File: src/rtl/bcd_convert_ctrl.sv
// bcd_convert_ctrl
//   Sequential binary-to-BCD converter (shift-add-3 / double dabble).
//   One operand bit is consumed per cycle, so a conversion takes WIDTH
//   shift cycles plus one DONE cycle.
//
// Ports
//   clk    : clock, rising edge
//   rst_n  : synchronous active-low reset
//   start  : conversion request, only looked at while idle
//   bin    : WIDTH-bit unsigned operand, captured when start is accepted
//   busy   : high from the accept edge through the DONE cycle
//   done   : one-cycle pulse, bcd/ovf just updated
//   bcd    : DIGITS packed BCD digits, ones digit in [3:0]; held until next done
//   ovf    : operand did not fit in DIGITS digits (bcd = bin mod 10^DIGITS)
module bcd_convert_ctrl #(
  parameter int WIDTH  = 8,
  parameter int DIGITS = 3
) (
  input  logic                  clk,
  input  logic                  rst_n,
  input  logic                  start,
  input  logic [WIDTH-1:0]      bin,
  output logic                  busy,
  output logic                  done,
  output logic [4*DIGITS-1:0]   bcd,
  output logic                  ovf
);

  localparam int CW = $clog2(WIDTH + 1);
  localparam int BW = 4 * DIGITS;

  typedef enum logic [1:0] {IDLE, SHIFT, DONE} state_t;

  state_t          state_q, state_d;
  logic [WIDTH-1:0] op_q, op_d;
  logic [BW-1:0]   scr_q, scr_d;
  logic            stk_q, stk_d;
  logic [CW-1:0]   cnt_q, cnt_d;
  logic [BW-1:0]   bcd_q, bcd_d;
  logic            ovf_q, ovf_d;
  logic            busy_q, busy_d;
  logic            done_q, done_d;

  // Add-3 correction applied independently to each digit; no carry between
  // digits since a corrected digit (<= 12) still fits in 4 bits.
  logic [BW-1:0] adj;
  for (genvar i = 0; i < DIGITS; i++) begin : g_dig
    assign adj[4*i +: 4] = (scr_q[4*i +: 4] >= 4'd5) ? (scr_q[4*i +: 4] + 4'd3)
                                                     : scr_q[4*i +: 4];
  end

  // Post-shift scratch: operand MSB enters at bit 0; the bit falling off the
  // top digit is a multiple of 10^DIGITS, hence the sticky overflow.
  logic [BW-1:0] shifted;
  logic          shift_out;
  if (BW > 1) begin : g_shift
    assign shifted = {adj[BW-2:0], op_q[WIDTH-1]};
  end else begin : g_shift1
    assign shifted = op_q[WIDTH-1];
  end
  assign shift_out = adj[BW-1];

  always_comb begin
    state_d = state_q;
    op_d    = op_q;
    scr_d   = scr_q;
    stk_d   = stk_q;
    cnt_d   = cnt_q;
    bcd_d   = bcd_q;
    ovf_d   = ovf_q;
    case (state_q)
      IDLE: begin
        if (start) begin
          op_d    = bin;
          scr_d   = '0;
          stk_d   = 1'b0;
          cnt_d   = CW'(WIDTH);
          state_d = SHIFT;
        end
      end
      SHIFT: begin
        op_d  = op_q << 1;
        scr_d = shifted;
        stk_d = stk_q | shift_out;
        cnt_d = cnt_q - CW'(1);
        if (cnt_q == CW'(1)) begin
          // Final step: publish the result on the edge that enters DONE.
          bcd_d   = shifted;
          ovf_d   = stk_q | shift_out;
          state_d = DONE;
        end
      end
      DONE:    state_d = IDLE;
      default: state_d = IDLE;
    endcase
    busy_d = (state_d != IDLE);
    done_d = (state_d == DONE);
  end

  always_ff @(posedge clk) begin
    if (!rst_n) begin
      state_q <= IDLE;
      op_q    <= '0;
      scr_q   <= '0;
      stk_q   <= 1'b0;
      cnt_q   <= '0;
      bcd_q   <= '0;
      ovf_q   <= 1'b0;
      busy_q  <= 1'b0;
      done_q  <= 1'b0;
    end else begin
      state_q <= state_d;
      op_q    <= op_d;
      scr_q   <= scr_d;
      stk_q   <= stk_d;
      cnt_q   <= cnt_d;
      bcd_q   <= bcd_d;
      ovf_q   <= ovf_d;
      busy_q  <= busy_d;
      done_q  <= done_d;
    end
  end

  assign busy = busy_q;
  assign done = done_q;
  assign bcd  = bcd_q;
  assign ovf  = ovf_q;

endmodule
File: config.mk
export PLATFORM = ihp-sg13g2
export DESIGN_NAME = bcd_convert_ctrl
export DESIGN_NICKNAME = d
export VERILOG_FILES = /design/src/rtl/bcd_convert_ctrl.sv
export SDC_FILE = /design/constraint.sdc
export NUM_CORES = 1
export LEC_CHECK = 0
export ABC_AREA = 1
export BUFFER_PORTS_ARGS = -buffer_cell sg13g2_buf_2
export CORE_MARGIN = 25
export CORE_UTILIZATION = 60
export CTS_CLUSTER_SIZE = 4
export DETAILED_ROUTE_END_ITERATION = 16
export PLACE_DENSITY_LB_ADDON = 0.25
export SLEW_MARGIN = 20
export SYNTH_ARGS = -nofsm -noshare
export SYNTH_HDL_FRONTEND = slang
export SYNTH_SLANG_ARGS = --single-unit
File: constraint.sdc
create_clock -name clk -period 3.1 [get_ports clk]
set_clock_uncertainty 0.2 [all_clocks]
set_input_delay 0.155 -clock clk [delete_from_list [all_inputs] [get_ports clk]]
set_output_delay 0.155 -clock clk [all_outputs]
set_load 0.005 [all_outputs]
==> impl_metrics.yaml, run 1 <==
placed_design:
  place_inst: 293
  place_hpwl_um: 4810
  place_congestion: 0.496
  io_buffers: 25
floorplan:
  die_w_um: 127
  num_rows: 19
  n_tap_cell: 0
  die-area_mm2: 0.0160
  die_h_um: 127
  initial_core_util_pct: 64.7
  io_pins: 26
  design.core.area_mm2: 0.00545
setup_path:
  timing.rr.start: "state_q[0]$_SDFF_PN0_"
  rr_worst_depth: 6
  crit_fanout: 8
  ff2ff_setup_slack_ps: 1610
  path_class: "flip-flop to flip-flop"
  cp.arrival_ps: 1390
  reg2reg_to: "scr_q[2]$_SDFFE_PN0P_"
  endpoint_kind: "flip-flop"
  startpoint_type: "flip-flop"
  worstPathRequired_ps: 2990
drt:
  vias: 1718
  wl_um: 6400
  drc: 0
  final_antenna_net_count: 0
  drt-pass1-iter-count: 4
  via_per_inst: 5.40
  wl_per_cell_um: 20.1
  first_iter_violations: 89
global_route:
  grt_antenna_before_repair: 0
  grt_max_degree: 9
  overflow: 0
  first_global_vias: 1790
  grt_pass1_wl_um: 10600
  grt_usage_pct: 5.99
yosys:
  avgSynthCellArea_um2: 15.8
  ys_seq_area_share_pct: 57.0
  yosys.cell_types.count: 23
  synthCells: 223
  ys_ff_latch: 41
  syn_area_mm2: 0.00353
  ys_warn_count: 1
timing:
  slew_headroom_pct: 91.5
  fmax_mhz: 670
  fin_crit_sh_pct: 48.2
  tightest_slew_ps: 214
  fin_setup_tns_ps: 0
  drv_fanout: 0
  rsz0062_at_grt: "false"
  hold_violations: 0
  setup_viol: 0
  slew_violations: 0
  fin_crit_ps: 1490
hold_path:
  min_path_cells: 4
  hold-path-endpoint: "cnt_q[0]$_SDFFE_PN0P_"
  hold_path_class: "primary input to flip-flop"
  hp-start: "start"
flow_run:
  cap_viol_max_count: 0
pwr:
  power_density_mw_per_mm2: 241
  leakagePower_nw: 91.4
  ir_worst_vdd_mv: 2.30
cells_and_area:
  drive_gt1_share_pct: 13.2
  final_common_cell: "nand2_1"
  layout.cells.non_filler: 318
  mostFrequentLayoutCells: "nand2_1, dfrbpq_1, tiehi"
  fin_nets: 324
  area_growth_pct: 24.4
  antenna_cells: 0
cts:
  cts_setup_buffers: 0
  cts_buffers: 9
  cts.sinks: 41
  cts_tree: "built"
  clkSlewWorstSetupHoldPaths_ps: 50
  clk_latency_ps: 230
  htreeDepth: 3
  root_buffer: "buf_4"
  clk_path_buf_depth: 2
outcome:
  status: "finished, final reports clean"
-- worst max-delay path by stage --
stage,startpoint,endpoint,slack [ps],depth (start not counted)
floorplan,cnt_q[0]$_SDFFE_PN0P_,bcd[2]$_SDFFE_PN0P_,2050,6
global placement,state_q[0]$_SDFF_PN0_,scr_q[4]$_SDFFE_PN0P_,1660,6
detailed placement,state_q[0]$_SDFF_PN0_,scr_q[3]$_SDFFE_PN0P_,1630,6
CTS,state_q[0]$_SDFF_PN0_,scr_q[3]$_SDFFE_PN0P_,1610,6
global route,state_q[0]$_SDFF_PN0_,scr_q[3]$_SDFFE_PN0P_,1480,6
finish,state_q[0]$_SDFF_PN0_,scr_q[2]$_SDFFE_PN0P_,1610,6
-- metal layers --
metal / vias to the layer above / wire (um) / GRT usage (%)
Metal5: - / 16 / 0
Metal4: 2 / 241 / 0.0583
Metal3: 51 / 2550 / 8.55
Metal2: 762 / 3590 / 16.3
Metal1: 903 / - / -
-- state kept, by name (all words and copies together) (netlist names) --
signal	flops
stk_q	1
op_q	8
bcd	12
scr_q	12
state_q	2
ovf	1
busy	1
cnt_q	4
-- kinds of logic (layout without fill, tap and decap cells) --
group | after synthesis | in the layout | share of synthesized area (%)
and+or+nand+nor | 81 | 81 | 18.4
AOI/OAI and AO/OA | 61 | 61 | 16.2
DFF | 41 | 41 | 57.0
buffers and inverters | 34 | 89 | 6.23
xor gates and xnor gates | 5 | 5 | 2.06
other | 1 | 41 | 0.206
-- stage by stage --
| stage | setup WS [ps] | total power, mW | area [um2] | utilization (%) | hold slack, ps |
|---|---|---|---|---|---|
| after floorplan | 2050 | 0.797 | 3820 | - | 69.5 |
| after global placement | 1660 | 0.820 | 4070 | 74.8 | 77.7 |
| after detailed placement | 1630 | 0.823 | 4070 | 74.8 | 83.3 |
| after CTS | 1610 | 1.06 | 4390 | 80.5 | 10.2 |
| after global routing | 1480 | 1.10 | 4390 | 80.5 | 2.14 |
| final | 1610 | 1.06 | 4390 | 80.5 | 27.5 |
-- cell usage after synthesis --
library cell / n / share of area (%)
a21oi_1: 36 / 9.3
a22oi_1: 9 / 2.8
buf_1: 10 / 2.1
buf_4: 1 / 0.41
dfrbpq_1: 41 / 57
inv_1: 21 / 3.2
inv_2: 1 / 0.21
inv_4: 1 / 0.31
nand2_1: 48 / 9.9
nand2_2: 2 / 0.62
nand2b_1: 2 / 0.51
nand3_1: 4 / 1.0
nand3b_1: 1 / 0.36
nor2_1: 12 / 2.5
nor2_2: 3 / 0.93
nor2b_1: 4 / 1.0
nor3_1: 2 / 0.51
nor3_2: 1 / 0.46
nor4_1: 1 / 0.31
o21ai_1: 16 / 4.1
or2_1: 1 / 0.26
tiehi: 1 / 0.21
xnor2_1: 5 / 2.1
-- repair_timing --
action,in CTS,in global routing
resized for setup,0,0
hold buffers,9,0
hold endpoints to repair,10,0
-- report_power, final --
part / internal, mW / switching (mW)
combinational: 0.0292 / 0.0438
sequential: 0.740 / 0.00856
clock: 0.113 / 0.122
total: 0.883 / 0.175
-- final cells by class --
cell class / count / area, um2
clock buffer: 9 / 131
fill: 214 / 1060
tie: 41 / 298
sequential: 41 / 2010
inverter: 23 / 132
timing repair buffer: 50 / 490
multi-input combinational: 147 / 1290
clock inverter: 7 / 38.1
-- critical path: stages, from the launching register on --
cell      delay [ps]
dfrbpq_1         220
nor2b_1          150
buf_1            220
buf_1            200
buf_1            190
nand2_1           90
a21oi_1           80
Note: power is estimated with default switching activity, not from simulation.
==> run 2: changes to the inputs <==
--- a/config.mk
+++ b/config.mk
@@ -8,7 +8,7 @@
 export ABC_AREA = 1
 export BUFFER_PORTS_ARGS = -buffer_cell sg13g2_buf_2
 export CORE_MARGIN = 25
-export CORE_UTILIZATION = 60
+export CORE_UTILIZATION = 51
 export CTS_CLUSTER_SIZE = 4
 export DETAILED_ROUTE_END_ITERATION = 16
 export PLACE_DENSITY_LB_ADDON = 0.25
==> constraint.sdc (replaced) <==
create_clock -name clk -period 1.35 [get_ports clk]
set_clock_uncertainty 0.2 [all_clocks]
set_input_delay 0.0675 -clock clk [delete_from_list [all_inputs] [get_ports clk]]
set_output_delay 0.0675 -clock clk [all_outputs]
set_load 0.005 [all_outputs]
==> run 2 against run 1 <==
Power rose by 130%. Sequential cell count did not move. Utilization fell by 13 points. Wire length fell by 5.9%. Sequential share of layout area fell by 0.38 points. Combinational power rose by 130%. Critical path depth rose by 1. Worst setup slack got worse by 1500 ps. Die area rose by 11%. Hold slack improved by 64 ps. Clock power rose by 130%. Final cell count rose by 0.94%. Critical path type is now primary input to flip-flop. Highest routed layer is now Metal4.
==> impl_metrics.yaml, run 2 (synthesis results as in run 1) <==
outcome:
  status: "finished, final reports clean"
setup_path:
  cp_slowest_cell: "dlygate4sd3_1"
  worstPathRequired_ps: 1250
  path_cells: "dlygate4sd3_1, buf_2, o21ai_1, buf_1, buf_1, a22oi_1, a21oi_1"
  slowest_delay_ps: 360
  crit_fanout: 8
  startpoint_type: "primary input"
  crit_path_frequent_cell: "buf_1"
  cp.arrival_ps: 1120
  path_class: "primary input to flip-flop"
  endpoint_kind: "flip-flop"
cells_and_area:
  drive_gt1_share_pct: 14.0
  mostFrequentLayoutCells: "nand2_1, dfrbpq_1, tiehi"
  fin_nets: 327
  fin_area_mm2: 0.00442
  antenna_cells: 0
  area_growth_pct: 25.5
  fillers: 334
  final_common_cell: "nand2_1"
cts:
  htreeDepth: 3
  cts_buffers: 9
  clk_latency_ps: 230
  post_cts_resized: 0
  clkSlewWorstSetupHoldPaths_ps: 50
  cts_setup_buffers: 0
  cts.sinks: 41
  cts_tree: "built"
  clk_path_buf_depth: 2
  root_buffer: "buf_4"
drt:
  vias: 1626
  drc: 0
  via_per_inst: 5.07
  wl_per_cell_um: 18.8
  drt-pass1-iter-count: 4
  first_iter_violations: 64
  wl_um: 6030
  final_antenna_net_count: 0
floorplan:
  n_tap_cell: 0
  num_rows: 21
  die_w_um: 133
  die_h_um: 133
  initial_core_util_pct: 53.8
  die-area_mm2: 0.0177
  io_pins: 26
  design.core.area_mm2: 0.00655
pwr:
  power.internal_mw: 2.03
  power_density_mw_per_mm2: 550
  comb_power_share_pct: 6.9
  power.share.switching_pct: 16.5
  p_total_mw: 2.43
  seqPwrFrac_pct: 70.7
  ir_worst_vdd_mv: 3.52
  p_switching_mw: 0.400
  leakagePower_nw: 152
  p_clk_share_pct: 22.4
timing:
  slew_violations: 0
  tightest_slew_ps: 200
  hold_violations: 0
  fin_crit_sh_pct: 90.6
  setup_viol: 0
  fin_setup_tns_ps: 0
  slew_headroom_pct: 92.0
  fin_crit_ps: 1220
  fin_ws_ps: 127
  drv_fanout: 0
  holdWs_ps: 91.4
  fmax_mhz: 818
  rsz0062_at_grt: "false"
hold_path:
  hold_path_class: "flip-flop to flip-flop"
placed_design:
  dp_slack_ps: 160
  postPlaceCellArea_mm2: 0.00409
  io_buffers: 25
  place_hpwl_um: 4720
  place_congestion: 0.491
global_route:
  grt_pass1_wl_um: 9500
  first_global_vias: 1655
  grt_usage_pct: 4.88
  grt_max_degree: 9
  grt_antenna_before_repair: 0
  overflow: 0
flow_run:
  cap_viol_max_count: 0
-- run 2: repair_timing --
item                       4_1_cts  5_1_grt
hold endpoints to repair        21        0
setup endpoints to repair        0        0
hold buffers                    10        0
-- run 2: worst paths after layout --
kind                         start                   end  slack [ps]  cells past startpoint
min            bcd[3]$_SDFFE_PN0P_   bcd[3]$_SDFFE_PN0P_          90                      2
max                          start  op_q[6]$_SDFFE_PN0P_         130                      7
max reg2reg  cnt_q[0]$_SDFFE_PN0P_   bcd[0]$_SDFFE_PN0P_         150                      6
min reg2reg    bcd[3]$_SDFFE_PN0P_   bcd[3]$_SDFFE_PN0P_          90                      2
-- run 2: layout make-up --
type | count | area [um2] | area share [%]
timing repair buffer | 53 | 526 | 11.9
tie | 41 | 298 | 6.73
inverter | 23 | 132 | 2.99
clock inverter | 7 | 38.1 | 0.861
clock buffer | 9 | 131 | 2.95
multi-input combinational | 147 | 1290 | 29.2
sequential | 41 | 2010 | 45.4
-- run 2: per-stage QoR --
| step | cells | utilization [%] |
|---|---|---|
| 2_1_floorplan | 263 | - |
| 3_3_place_gp | 295 | 62.4 |
| 3_5_place_dp | 295 | 62.4 |
| 4_1_cts | 321 | 67.5 |
| 5_1_grt | 321 | 67.5 |
| 6_report | 321 | 67.5 |
-- run 2: power by group through the flow --
stage	registers [mW]	clock network, mW	logic (mW)
6_report	1.72	0.545	0.168
3_3_place_gp	1.74	0	0.146
4_1_cts	1.72	0.555	0.166
5_1_grt	1.72	0.608	0.189
2_1_floorplan	1.74	0	0.0949
3_5_place_dp	1.74	0	0.148
-- run 2: worst max-delay path: cells and delay by family --
kind / cells / cell delay [ps]
AOI/OAI and AO/OA: 3 / 260
buffers and inverters: 4 / 790
-- run 2: metal layers --
layer	vias up	track usage [%]	wire length [um]
Metal4	0	0	69
Metal1	907	-	-
Metal5	-	0	0
Metal2	701	12.6	3330
Metal3	18	7.55	2630
==> run 3: changes to the inputs <==
--- a/config.mk
+++ b/config.mk
@@ -8,7 +8,8 @@
 export ABC_AREA = 1
 export BUFFER_PORTS_ARGS = -buffer_cell sg13g2_buf_2
 export CORE_MARGIN = 25
-export CORE_UTILIZATION = 51
+export CORE_UTILIZATION = 53
+export CTS_BUF_LIST = sg13g2_buf_4 sg13g2_buf_8
 export CTS_CLUSTER_SIZE = 4
 export DETAILED_ROUTE_END_ITERATION = 16
 export PLACE_DENSITY_LB_ADDON = 0.25
==> run 3 against run 2 <==
Clock power is essentially flat. Clock-buffer cell count is the same. Utilization grew 1.4 points. Via count grew 0.25%. Critical endpoint is now op_q[7]$_SDFFE_PN0P_. Largest power group unchanged.
==> impl_metrics.yaml, run 3 (synthesis results as in run 1) <==
outcome:
  status: "finished, final reports clean"
setup_path:
  cp.arrival_ps: 1180
  cp_slowest_cell: "dlygate4sd3_1"
  path_class: "primary input to flip-flop"
  path_cells: "dlygate4sd3_1, buf_2, o21ai_1, buf_1, a22oi_1, a21oi_1"
  startpoint_type: "primary input"
  crit_fanout: 8
  endpoint_kind: "flip-flop"
  worstPathRequired_ps: 1250
  slowest_delay_ps: 360
pwr:
  comb_power_share_pct: 6.9
  p_switching_mw: 0.403
  power.internal_mw: 2.03
  power.share.switching_pct: 16.6
  p_clk_share_pct: 22.5
  leakagePower_nw: 144
  power_density_mw_per_mm2: 552
  seqPwrFrac_pct: 70.7
  ir_worst_vdd_mv: 2.74
timing:
  fin_crit_ps: 1280
  fmax_mhz: 781
  drv_fanout: 0
  slew_headroom_pct: 88.0
  fin_crit_sh_pct: 94.8
  slew_violations: 0
  setup_viol: 0
  hold_violations: 0
  tightest_slew_ps: 301
  fin_setup_tns_ps: 0
  rsz0062_at_grt: "false"
cells_and_area:
  fin_area_mm2: 0.00441
  antenna_cells: 0
  fin_nets: 325
  final_common_cell: "nand2_1"
  mostFrequentLayoutCells: "nand2_1, dfrbpq_1, tiehi"
  area_growth_pct: 25.0
  drive_gt1_share_pct: 13.8
drt:
  first_iter_violations: 77
  wl_metal4_um: 127
  via_per_inst: 5.11
  wl_um: 6090
  wl_per_cell_um: 19.1
  wl_metal2_um: 3450
  vias: 1630
  drc: 0
  wl_metal3_um: 2510
  drt-pass1-iter-count: 4
  final_antenna_net_count: 0
global_route:
  grt_antenna_before_repair: 0
  grt_pass1_wl_um: 9900
  grt_usage_pct: 5.09
  grt_max_degree: 9
  overflow: 0
  first_global_vias: 1667
cts:
  post_cts_resized: 0
  htreeDepth: 3
  cts.sinks: 41
  clk_latency_ps: 230
  cts_setup_buffers: 0
  cts_buffers: 9
  holdBufCountCts: 10
  clkSlewWorstSetupHoldPaths_ps: 50
  clk_path_buf_depth: 2
  root_buffer: "buf_4"
  cts_tree: "built"
placed_design:
  place_congestion: 0.483
  postPlaceCellArea_mm2: 0.00408
  place_hpwl_um: 4590
  io_buffers: 25
floorplan:
  die_h_um: 132
  num_rows: 21
  io_pins: 26
  design.core.area_mm2: 0.00640
  die_w_um: 132
  initial_core_util_pct: 55.1
  die-area_mm2: 0.0173
  n_tap_cell: 0
hold_path:
  hold_path_class: "flip-flop to flip-flop"
flow_run:
  cap_viol_max_count: 0
run 3: changes by cell type in the layout (fill, tap and decap cells not counted):
| cell | previous run | this run |
|---|---|---|
| buf_1 | 15 | 14 |
| buf_2 | 28 | 27 |
run 3: area by class of cell:
cell class	count	area, um2
fillers	329	1990
tie cells	41	298
clock inverters	7	38.1
repair buffers	51	510
multi-input cells	147	1290
clock buffers	9	131
inverters	23	132
flip-flops and latches	41	2010
run 3: power by group through the flow:
stage | Clock (mW) | Combinational (mW) | Sequential (mW)
after global routing | 0.616 | 0.189 | 1.72
final | 0.546 | 0.167 | 1.72
after detailed placement | 0 | 0.148 | 1.74
after global placement | 0 | 0.145 | 1.74
after floorplan | 0 | 0.0949 | 1.74
after CTS | 0.567 | 0.166 | 1.72
run 3: critical path, delay by kind of cell:
family / cells / cell delay (ps)
AO/OA/AOI/OAI: 3 / 430
buffers and inverters: 3 / 670
run 3: worst paths after layout:
kind	slack, ps	endpoint	cells after the start	from
hold reg to reg	100	bcd[7]$_SDFFE_PN0P_	2	bcd[7]$_SDFFE_PN0P_
setup / recovery	70	op_q[7]$_SDFFE_PN0P_	6	start
setup reg to reg	80	bcd[8]$_SDFFE_PN0P_	6	cnt_q[0]$_SDFFE_PN0P_
hold / removal	100	bcd[7]$_SDFFE_PN0P_	2	bcd[7]$_SDFFE_PN0P_
run 3: routing by layer:
| layer | GRT usage (%) | part of all wire, % | vias up |
|---|---|---|---|
| Metal1 | - | - | 905 |
| Metal2 | 13.3 | 57 | 696 |
| Metal3 | 7.69 | 41 | 29 |
| Metal4 | 0 | 2.1 | 0 |
| Metal5 | 0 | 0 | - |
run 3: metrics by stage:
step	hold WS (ps)	setup slack (ps)	power, mW	instances	utilization, %
after detailed placement	55.5	108	1.89	293	63.7
after CTS	103	85.0	2.45	319	68.8
after global placement	51.3	161	1.88	293	63.7
after floorplan	-18.0	301	1.83	263	-
after global routing	123	13.7	2.53	319	68.8
final	95.6	70.0	2.43	319	68.8
